===== config.mk =====
export PLATFORM = asap7
export DESIGN_NAME = dma_xfer_datapath
export DESIGN_NICKNAME = d
export VERILOG_FILES = /design/src/rtl/dma_xfer_datapath_pkg.sv /design/src/rtl/dma_xfer_datapath_chan_regs.sv /design/src/rtl/dma_xfer_datapath.sv
export SDC_FILE = /design/constraint.sdc
export NUM_CORES = 1
export LEC_CHECK = 0
export ABC_CLOCK_PERIOD_IN_PS = 369
export BUFFER_PORTS_ARGS = -buffer_cell BUFx3_ASAP7_75t_R
export CORE_MARGIN = 1.5
export CORE_UTILIZATION = 25
export CORNER = BC
export DETAILED_ROUTE_END_ITERATION = 16
export PLACE_DENSITY = 0.39
export SYNTH_ARGS = -nofsm -noshare
export SYNTH_HDL_FRONTEND = slang
export SYNTH_SLANG_ARGS = --single-unit
export TNS_END_PERCENT = 50

===== constraint.sdc =====
# times in ps, capacitances in fF
create_clock -name CLK -period 369 [get_ports CLK]
set_input_delay 55.35 -clock CLK [delete_from_list [all_inputs] [get_ports CLK]]
set_output_delay 55.35 -clock CLK [all_outputs]
set_load 2 [all_outputs]

===== src/rtl/dma_xfer_datapath_pkg.sv =====
// ============================================================================
// DmaPackage -- shared types, register-select codes and byte-count helper
// for the dma_xfer_datapath block.
// Revision: 1.0
// ============================================================================
`default_nettype none

package DmaPackage;

  typedef enum logic [1:0] {
    ST_IDLE   = 2'd0,
    ST_STROBE = 2'd1,
    ST_ACTIVE = 2'd2
  } dma_state_e;

  localparam logic ADDR_SEL = 1'b0;
  localparam logic CNT_SEL  = 1'b1;

  function automatic int unsigned byte_count(input int unsigned w);
    return (w + 32'd7) / 32'd8;
  endfunction

endpackage

`default_nettype wire


===== src/rtl/dma_xfer_datapath_chan_regs.sv =====
// ============================================================================
// dma_chan_regs -- one channel's base/current address and count registers.
// Revision: 1.0
// ============================================================================
`default_nettype none

module dma_chan_regs #(
  parameter int ADDR_W = 16,
  parameter int CNT_W  = 16
) (
  input  logic              clk,
  input  logic              rst,
  input  logic              i_wr_addr,
  input  logic              i_wr_cnt,
  input  logic [1:0]        i_byte_sel,
  input  logic [7:0]        i_wdata,
  input  logic              i_step,
  input  logic              i_dec,
  input  logic              i_reload,
  output logic [ADDR_W-1:0] o_cur_addr,
  output logic [CNT_W-1:0]  o_cur_cnt
);

  logic [ADDR_W-1:0] r_base_addr, r_cur_addr;
  logic [CNT_W-1:0]  r_base_cnt, r_cur_cnt;
  logic [ADDR_W-1:0] w_addr_mask, w_addr_data;
  logic [CNT_W-1:0]  w_cnt_mask, w_cnt_data;

  // A CPU byte write is a masked merge into the selected byte lane.
  always_comb begin
    w_addr_mask = '0;
    w_addr_data = '0;
    w_cnt_mask  = '0;
    w_cnt_data  = '0;
    for (int b = 0; b < ADDR_W; b++) begin
      w_addr_mask[b] = ((b / 8) == int'(i_byte_sel));
      w_addr_data[b] = i_wdata[b % 8];
    end
    for (int b = 0; b < CNT_W; b++) begin
      w_cnt_mask[b] = ((b / 8) == int'(i_byte_sel));
      w_cnt_data[b] = i_wdata[b % 8];
    end
  end

  always_ff @(posedge clk or posedge rst) begin
    if (rst) begin
      r_base_addr <= '0;
      r_cur_addr  <= '0;
      r_base_cnt  <= '0;
      r_cur_cnt   <= '0;
    end else begin
      if (i_wr_addr) begin
        r_base_addr <= (r_base_addr & ~w_addr_mask) | (w_addr_data & w_addr_mask);
        r_cur_addr  <= (r_cur_addr & ~w_addr_mask) | (w_addr_data & w_addr_mask);
      end
      if (i_wr_cnt) begin
        r_base_cnt <= (r_base_cnt & ~w_cnt_mask) | (w_cnt_data & w_cnt_mask);
        r_cur_cnt  <= (r_cur_cnt & ~w_cnt_mask) | (w_cnt_data & w_cnt_mask);
      end
      if (i_reload) begin
        r_cur_addr <= r_base_addr;
        r_cur_cnt  <= r_base_cnt;
      end else if (i_step) begin
        r_cur_addr <= i_dec ? r_cur_addr - ADDR_W'(1) : r_cur_addr + ADDR_W'(1);
        r_cur_cnt  <= r_cur_cnt - CNT_W'(1);
      end
    end
  end

  assign o_cur_addr = r_cur_addr;
  assign o_cur_cnt  = r_cur_cnt;

endmodule

`default_nettype wire


===== src/rtl/dma_xfer_datapath.sv =====
// ============================================================================
// dma_xfer_datapath -- multi-channel DMA address/count datapath and sequencer.
// Optional DMA_AUTOINIT_EN adds per-channel autoinit reload. Revision: 1.0
// ============================================================================
`default_nettype none

module dma_xfer_datapath
  import DmaPackage::*;
#(
  parameter  int NUM_CH = 4,
  parameter  int ADDR_W = 16,
  parameter  int CNT_W  = 16,
  localparam int CH_W   = (NUM_CH > 1) ? $clog2(NUM_CH) : 1
) (
  input  logic              CLK,
  input  logic              RESET,
  input  logic              cpu_wr,
  input  logic              cpu_rd,
  input  logic [CH_W:0]     cpu_addr,
  input  logic [7:0]        cpu_wdata,
  output logic [7:0]        cpu_rdata,
  input  logic              clr_ff,
  input  logic              xfer_start,
  input  logic [CH_W-1:0]   xfer_ch,
  input  logic              xfer_stop,
  input  logic              step,
  input  logic [NUM_CH-1:0] dec_mode,
`ifdef DMA_AUTOINIT_EN
  input  logic [NUM_CH-1:0] autoinit,
`endif
  output logic [ADDR_W-1:0] addr_out,
  output logic              adstb,
  output logic              busy,
  output logic              tc
);

  localparam logic [1:0] c_addr_last = 2'(byte_count(ADDR_W) - 1);
  localparam logic [1:0] c_cnt_last  = 2'(byte_count(CNT_W) - 1);

  dma_state_e        r_state;
  logic [CH_W-1:0]   r_ch;
  logic [1:0]        r_ptr;
  logic              r_tc;
  logic [7:0]        r_rdata;

  logic [ADDR_W-1:0] w_cur_addr [NUM_CH];
  logic [CNT_W-1:0]  w_cur_cnt  [NUM_CH];
  logic [NUM_CH-1:0] w_autoinit;
  logic [CH_W-1:0]   w_acc_ch;
  logic              w_acc_ch_ok, w_start_ch_ok;
  logic              w_idle, w_sel, w_acc_ok;
  logic [1:0]        w_ptr_last, w_ptr_next, w_byte_sel;
  logic [31:0]       w_rd_word;
  logic [7:0]        w_rd_byte;
  logic [ADDR_W-1:0] w_act_addr, w_next_addr;
  logic [CNT_W-1:0]  w_act_cnt;
  logic              w_do_step, w_terminal, w_reload, w_page_chg;

`ifdef DMA_AUTOINIT_EN
  assign w_autoinit = autoinit;
`else
  assign w_autoinit = '0;
`endif

  assign w_acc_ch = cpu_addr[CH_W:1];
  assign w_sel    = cpu_addr[0];

  // Channel numbers beyond NUM_CH only exist when NUM_CH is not a power of two.
  generate
    if (NUM_CH == (1 << CH_W)) begin : g_full_ch
      assign w_acc_ch_ok   = 1'b1;
      assign w_start_ch_ok = 1'b1;
    end else begin : g_part_ch
      assign w_acc_ch_ok   = (32'(w_acc_ch) < NUM_CH);
      assign w_start_ch_ok = (32'(xfer_ch) < NUM_CH);
    end
  endgenerate

  assign w_idle     = (r_state == ST_IDLE);
  assign w_acc_ok   = w_idle && (cpu_wr || cpu_rd) && w_acc_ch_ok;
  assign w_ptr_last = (w_sel == CNT_SEL) ? c_cnt_last : c_addr_last;
  assign w_ptr_next = (r_ptr >= w_ptr_last) ? 2'd0 : r_ptr + 2'd1;
  assign w_byte_sel = clr_ff ? 2'd0 : r_ptr;

  always_comb begin
    w_rd_word = '0;
    if (w_sel == CNT_SEL) w_rd_word[CNT_W-1:0] = w_cur_cnt[w_acc_ch];
    else                  w_rd_word[ADDR_W-1:0] = w_cur_addr[w_acc_ch];
  end
  assign w_rd_byte = w_rd_word[{w_byte_sel, 3'b000} +: 8];

  assign w_act_addr  = w_cur_addr[r_ch];
  assign w_act_cnt   = w_cur_cnt[r_ch];
  assign w_do_step   = (r_state == ST_ACTIVE) && step && !xfer_stop;
  assign w_terminal  = w_do_step && (w_act_cnt == '0);
  assign w_reload    = w_terminal && w_autoinit[r_ch];
  assign w_next_addr = dec_mode[r_ch] ? w_act_addr - ADDR_W'(1) : w_act_addr + ADDR_W'(1);
  assign w_page_chg  = (w_next_addr[ADDR_W-1:8] != w_act_addr[ADDR_W-1:8]);

  always_ff @(posedge CLK or posedge RESET) begin
    if (RESET) begin
      r_state <= ST_IDLE;
      r_ch    <= '0;
      r_ptr   <= '0;
      r_tc    <= 1'b0;
      r_rdata <= '0;
    end else begin
      r_tc <= w_terminal;
      if (clr_ff)        r_ptr <= '0;
      else if (w_acc_ok) r_ptr <= w_ptr_next;
      if (w_acc_ok && cpu_rd) r_rdata <= w_rd_byte;
      case (r_state)
        ST_IDLE: begin
          if (xfer_start && w_start_ch_ok) begin
            r_state <= ST_STROBE;
            r_ch    <= xfer_ch;
          end
        end
        ST_STROBE: r_state <= xfer_stop ? ST_IDLE : ST_ACTIVE;
        ST_ACTIVE: begin
          if (xfer_stop)                    r_state <= ST_IDLE;
          else if (w_terminal)              r_state <= w_reload ? ST_STROBE : ST_IDLE;
          else if (w_do_step && w_page_chg) r_state <= ST_STROBE;
        end
        default: r_state <= ST_IDLE;
      endcase
    end
  end

  generate
    for (genvar g = 0; g < NUM_CH; g++) begin : g_ch
      logic w_wr_hit, w_act_hit;
      assign w_wr_hit  = w_acc_ok && cpu_wr && (w_acc_ch == CH_W'(g));
      assign w_act_hit = (r_ch == CH_W'(g));

      dma_chan_regs #(
        .ADDR_W (ADDR_W),
        .CNT_W  (CNT_W)
      ) u_regs (
        .clk        (CLK),
        .rst        (RESET),
        .i_wr_addr  (w_wr_hit && (w_sel == ADDR_SEL)),
        .i_wr_cnt   (w_wr_hit && (w_sel == CNT_SEL)),
        .i_byte_sel (w_byte_sel),
        .i_wdata    (cpu_wdata),
        .i_step     (w_do_step && w_act_hit),
        .i_dec      (dec_mode[g]),
        .i_reload   (w_reload && w_act_hit),
        .o_cur_addr (w_cur_addr[g]),
        .o_cur_cnt  (w_cur_cnt[g])
      );
    end
  endgenerate

  assign cpu_rdata = r_rdata;
  assign addr_out  = w_idle ? '0 : w_act_addr;
  assign adstb     = (r_state == ST_STROBE);
  assign busy      = !w_idle;
  assign tc        = r_tc;

endmodule

`default_nettype wire


=== Word level (Yosys, flattened, before mapping) ===
Cells that the tools add are included.

* Bits in registers: 271
* Input bits: 25
* Word-level logic and storage cells: 195

* $add $sub $neg: 15
* Magnitude comparators: 4
* Equality and inequality tests: 12
* Shift operators: 1
* Multiplexer cells: 58
* Bitwise logic cells: 37
* Reduce and logical (&&, ||, !) cells: 47

{| class="wikitable"
|+ Operators with widths
! operator !! count
|-
| 16-bit two-way mux || 39
|-
| 16-bit AND || 17
|-
| 16-bit OR || 16
|-
| 16-bit by 1-bit subtractor with 16-bit output (second input constant) || 9
|-
| 16-bit binary-select mux with 2-bit select || 4
|-
| 16-bit by 1-bit adder with 16-bit output (second input constant) || 5
|-
| 32-bit by 6-bit indexed part select with 8-bit output || 1
|-
| 1-bit logical AND || 28
|-
| 3-bit nonzero test || 8
|-
| 2-bit two-way mux || 9
|-
| 16-bit zero test || 1
|-
| 16-bit inverter || 1
|-
| 2-bit equality test (second input constant) || 5
|-
| 2-bit zero test || 4
|-
| 8-bit != test || 1
|-
| 2-bit by 1-bit equality test with 1-bit output (second input constant) || 3
|-
| 3-bit greater-or-equal comparator (second input constant) || 2
|-
| 2-bit inverter with 3-bit output || 2
|-
| 2-bit case mux with 3 select lines || 1
|-
| 1-bit binary-select mux with 2-bit select || 2
|-
| 4-bit by 3-bit != test with 1-bit output (second input constant) || 1
|-
| 2-bit AND reduction || 2
|-
| 2-bit by 3-bit less-than comparator with 1-bit output (second input constant) || 1
|-
| 1-bit two-way mux || 3
|-
| other kinds (8) || 9
|}

=== Logic depth before layout (Yosys ltp) ===
* Depth after elaboration: 12
* Mapped depth: 10
* Gate-level depth less buffers: 9

=== Hierarchy ===
A second synthesis with hierarchy kept.

* Cells, all modules: 2271
* Area total of the unflattened synthesis: 305.830 µm²

{| class="wikitable"
|+ By module, submodules not included
! module !! times used !! cells an instance !! area each (µm²) !! sequential area each (µm²)
|-
| dma_chan_regs || 4 || 466 || 65.697 || 24.261
|-
| dma_xfer_datapath || 1 || 407 || 43.040 || 5.307
|}

=== Worst setup path after synthesis ===
Ideal clock, no wire load.

* Path type: register -> register
* From: register g_ch[2].u_regs.r_cur_addr[0]
* To: register g_ch[2].u_regs.r_cur_addr[14]
* Arrival: 250.4 ps
* Path slack: 103.7 ps
* Stages on the path, launching flop included: 10
* Buffers on the path: 0
* Period minus slack after synthesis: 265.3 ps
* Path through: DFFASRHQNx1 > INVx1 > FAx1 > AND4x1 > AND5x1 > OR3x1 > NOR2x1 > AO21x1 > XNOR2x2 > AO221x1

* Longest elaborated chain between the ends: 4
* Elaborated cells on any way between the ends: 5
* Those cells by class: 2 x add/sub; 3 x mux

{| class="wikitable"
|+ Ends and longest elaborated chain
! item !! line !! text
|-
| start, declared || dma_xfer_datapath_chan_regs.sv:24 || <nowiki>logic [ADDR_W-1:0] r_base_addr, r_cur_addr;</nowiki>
|-
| start signal, assigned || dma_xfer_datapath_chan_regs.sv:54 || <nowiki>r_cur_addr <= (r_cur_addr & ~w_addr_mask) | (w_addr_data & w_addr_mask);</nowiki>
|-
| start signal, assigned || dma_xfer_datapath_chan_regs.sv:61 || <nowiki>r_cur_addr <= r_base_addr;</nowiki>
|-
| start signal, assigned || dma_xfer_datapath_chan_regs.sv:64 || <nowiki>r_cur_addr <= i_dec ? r_cur_addr - ADDR_W'(1) : r_cur_addr + ADDR_W'(1);</nowiki>
|-
| 16-bit by 1-bit adder with 16-bit output or 16-bit by 1-bit subtractor with 16-bit output (tied branches) || dma_xfer_datapath_chan_regs.sv:64 ||
|-
| 16-bit two-way mux * || dma_xfer_datapath_chan_regs.sv:64 ||
|-
| 16-bit two-way mux * || dma_xfer_datapath_chan_regs.sv:63 || <nowiki>end else if (i_step) begin</nowiki>
|-
| 16-bit two-way mux * || dma_xfer_datapath_chan_regs.sv:60 || <nowiki>if (i_reload) begin</nowiki>
|}

Every way passes the cells marked *; elsewhere a longest branch is shown, timed or not.
A chain may end at the register's enable or synchronous reset.

=== Worst setup path in the final report ===
* From: register r_ch[1]
* To: output port addr_out[15]

* Longest elaborated chain between the ends: 5

{| class="wikitable"
|+ Ends and longest elaborated chain
! item !! line !! text
|-
| start, declared || dma_xfer_datapath.sv:41 || <nowiki>logic [CH_W-1:0] r_ch;</nowiki>
|-
| start signal, assigned || dma_xfer_datapath.sv:116 || <nowiki>r_ch <= xfer_ch;</nowiki>
|-
| 2-bit inverter with 3-bit output (implied by the code) || dma_xfer_datapath.sv:92 || <nowiki>assign w_act_addr = w_cur_addr[r_ch];</nowiki>
|-
| 16-bit binary-select mux with 2-bit select || dma_xfer_datapath.sv:92 ||
|-
| 16-bit two-way mux (implied by the code) (2 in series) || dma_xfer_datapath.sv:92 ||
|-
| 16-bit two-way mux || dma_xfer_datapath.sv:156 || <nowiki>assign addr_out = w_idle ? '0 : w_act_addr;</nowiki>
|-
| end, declared || dma_xfer_datapath.sv:31 || <nowiki>output logic [ADDR_W-1:0] addr_out,</nowiki>
|}

Every way passes these cells. The select of a mux whose other input is x is not followed.

==> metrics.md <==
| Metric | Value |
|---|---|
| Async S/R FF share, synth | `1.00` |
| GR Overflow Total | `0` |
| Vias in the first global route | `13,200` |
| Worst-margin pin slew | `115 ps` |
| Syn. warnings | `1` |
| P_sw | `1850 uW` |
| Reg2reg end | `g_ch[3].u_regs.o_cur_cnt[11]` |
| Netlist cell types | `46` |
| CTS tree | `done` |
| Rows | `99` |
| Clock root buffer | `BUFx8` |
| Routed Antenna Nets | `0` |
| Max clock buf depth | `2` |
| Crit path launch | `r_ch[1]` |
| Logic pwr share | `0.488` |
| First-pass GRT wire length | `9460 um` |
| Top cell type's share of synthesized area | `0.295` |
| Die span in y | `30.0 um` |
| Wirelength per Cell | `3.75 um` |
| Worst Setup EP | `addr_out[15]` |
| Final min period | `334 ps` |
| Clock Pin Slew Worst Setup and Hold Paths | `13 ps` |
| RSZ-0062 raised after global routing | `no` |
| HP Class | `in -> reg` |
| Max-slew violation count | `0` |
| Drt total wl | `6850 um` |
| Gpl congestion | `0.585` |
| Count of cells along the worst register-to-register path | `6` |
| Setup violations, final | `0` |
| Leak pwr | `0.110 uW` |
| Max-slew headroom | `0.642` |
| I/O pins | `52` |
| WP data required | `314 ps` |
| Hold slack | `7.67 ps` |
| FMAX | `2990 MHz` |
| Largest net degree at the start of global routing | `44` |
| Via Count | `16,100` |
| Die width | `30.0 um` |
| Sequential fraction of the synthesis area | `0.295` |
| Syn_area_per_cell | `0.126 um2` |
| Arr. time, crit path | `279 ps` |
| Flop pwr share | `0.329` |
| WL M2 | `2860 um` |
| Peak supply drop | `6.13 mV` |
| P&R area growth vs syn | `9.98%` |
| Cell taking the most area after synthesis | `DFFASRHQNx1` |
| GRT Util Overall | `0.0891` |
| Flops & latches, synth | `142` |
| Residual DRC | `0` |
| Simple-gate share of the synthesized area | `0.232` |
| CP Capture Type | `output pin` |
| Uppermost layer routed | `M5` |
| CP Class | `reg -> out` |
| M3 wire length | `3310 um` |
| DIE AREA | `900 um2` |
| Worst skew pair latency | `65 ps` |
| Hold Vio Cnt, Final | `0` |
| DRT iter0 DRCs | `617` |
| Adder-cell area share of the yosys netlist | `0.00448` |
| XOR/XNOR Fraction of Synth Area | `0.0458` |
| Clock Power Share | `0.184` |
| Period utilization | `0.905` |
| Post-synth top flop | `DFFASRHQNx1` |
| Cell Int Power | `2500 uW` |
| Worst hold stages | `3` |
| Initial Utilization | `0.253` |
| R2R setup slack | `78 ps` |
| TritonCTS buffer count | `17` |
| # port buffers | `51` |
| Post-Place Cell Area | `193 um2` |
| Fin cells | `1,827` |
| Ranking of synthesized cells by area | `DFFASRHQNx1, AO21x1, AO221x1` |
| Vias per cell | `8.84` |
| Largest family of logic cells by synthesized area | `compound AO/OA/AOI/OAI gates` |
| Share of post-route cells with drive strength above 1 | `0.265` |
| Core Util, Final | `0.278` |
| Post-Syn Instances | `1,451` |
| Outcome | `finished, final reports clean` |
| Critical path startpoint category | `register` |
| Ant diodes | `0` |
| Compound-gate portion of the synthesized area | `0.331` |
| CTS H-Tree Depth | `4` |
| TritonRoute pass-1 iters | `4` |
| Total power per unit cell area | `21,700 mW/mm2` |
| Core area | `720 um2` |
| Max_cap viols | `0` |
| Synth Cell Area | `182 um2` |
| Estimated wirelength of the detail-placed design | `4970 um` |
| Postcts setup bufs | `0` |
| Most instantiated cells after synthesis | `INVx1, DFFASRHQNx1, AO21x1, BUFx2, NAND2x1` |
| DR WL M4 | `517 um` |
| Net Sw Frac | `0.425` |
| Crit Path Max Fanout | `43` |
| Final Cell Area | `200 um2` |
| Most common cell in the netlist | `INVx1` |
| Post-route setup TNS | `0 ps` |
| Clk_skew | `7.37 ps` |
| Filler cells | `3,386` |
| Cells after DPL | `1,792` |
| Nets | `1,595` |
| FF-to-FF Start | `r_ch[0]` |
| Clk sinks | `142` |
-- cells by family (layout without fill, tap and decap cells) --
logic type,after synthesis,in the layout
compound gates,520,520
simple gates,450,450
buf+inv,282,269
flops,142,142
xor+xnor,52,52
fa+ha+maj,4,4
other cells,1,142
-- what timing repair did --
item,CTS,global route
resized for setup,0,0
hold endpoints to repair,4,0
hold buffers,3,0
-- power by group through the flow --
stage | clock network, uW | logic [uW] | registers, uW
6_report | 799 | 2120 | 1430
5_1_grt | 834 | 2200 | 1460
4_1_cts | 814 | 2120 | 1420
3_5_place_dp | 0 | 2110 | 1430
3_3_place_gp | 0 | 2110 | 1440
2_1_floorplan | 0 | 1990 | 1170
-- cell type report --
cell class                      count  area (um2)  share of cell area
Clock buffer                       21        6.12              0.0305
Clock inverter                     11       0.962             0.00480
Inverter                          155        6.85              0.0342
Multi-Input combinational cell   1026         112               0.558
Sequential cell                   142        53.8               0.269
Tap cell                          248        7.23              0.0361
Tie cell                          142        6.21              0.0310
Timing Repair Buffer               82        7.42              0.0370
-- cells in the final DEF, fill, tap and decap left out, types with 21 or more instances in the layout --
master and n:
AND5x1 21, OR4x1 25, AO221x1 75, OA211x2 72
AND2x2 48, NOR2x1 49, AO21x1 132, XNOR2x2 45
OR3x1 50, OA21x2 77, AO22x1 22, AND3x1 73
NAND2x1 93, AOI21x1 21, DFFASRHQNx1 142, BUFx3 74
INVx1 151, OAI21x1 37, AO32x1 41, TIEHIx1 142
AND4x1 50
-- critical path: stages (launching register included) --
cell and delay, ps:
DFFASRHQNx1 48, BUFx6f 31, BUFx3 40, NAND2x1 19
OA211x2 26, OA21x2 19, BUFx3 14
-- routing by layer --
layer | global-route usage | vias up
M3 | 0.176 | 999
M4 | 0.0232 | 105
M7 | 0 | -
M1 | - | 5466
M6 | 0 | 0
M5 | 0.0191 | 0
M2 | 0.215 | 9577
-- registers in the layout, indices dropped and copies added, names as in the netlist --
register                count
cpu_rdata                   8
g_ch.u_regs.o_cur_addr     64
g_ch.u_regs.o_cur_cnt      64
r_ch                        2
r_ptr                       1
r_state                     2
tc                          1
-- through the flow --
| step | worst slack [ps] | power, uW |
|---|---|---|
| 4_1_cts | 35.3 | 4360 |
| 3_3_place_gp | 73.6 | 3550 |
| 6_report | 34.9 | 4350 |
| 5_1_grt | 27.1 | 4500 |
| 3_5_place_dp | 74.5 | 3550 |
| 2_1_floorplan | 48.3 | 3160 |
-- worst min path at each step --
stage	start	to	slack, ps
detailed placement	cpu_rdata[5]	cpu_rdata[5]	40
floorplan	cpu_rdata[5]	cpu_rdata[5]	38
CTS	xfer_ch[1]	r_ch[1]	2
finish	clr_ff	r_ptr[0]	8
global placement	cpu_rdata[5]	cpu_rdata[5]	40
global route	xfer_ch[1]	r_ch[1]	5
No activity file was read; power rests on OpenSTA's default activity.
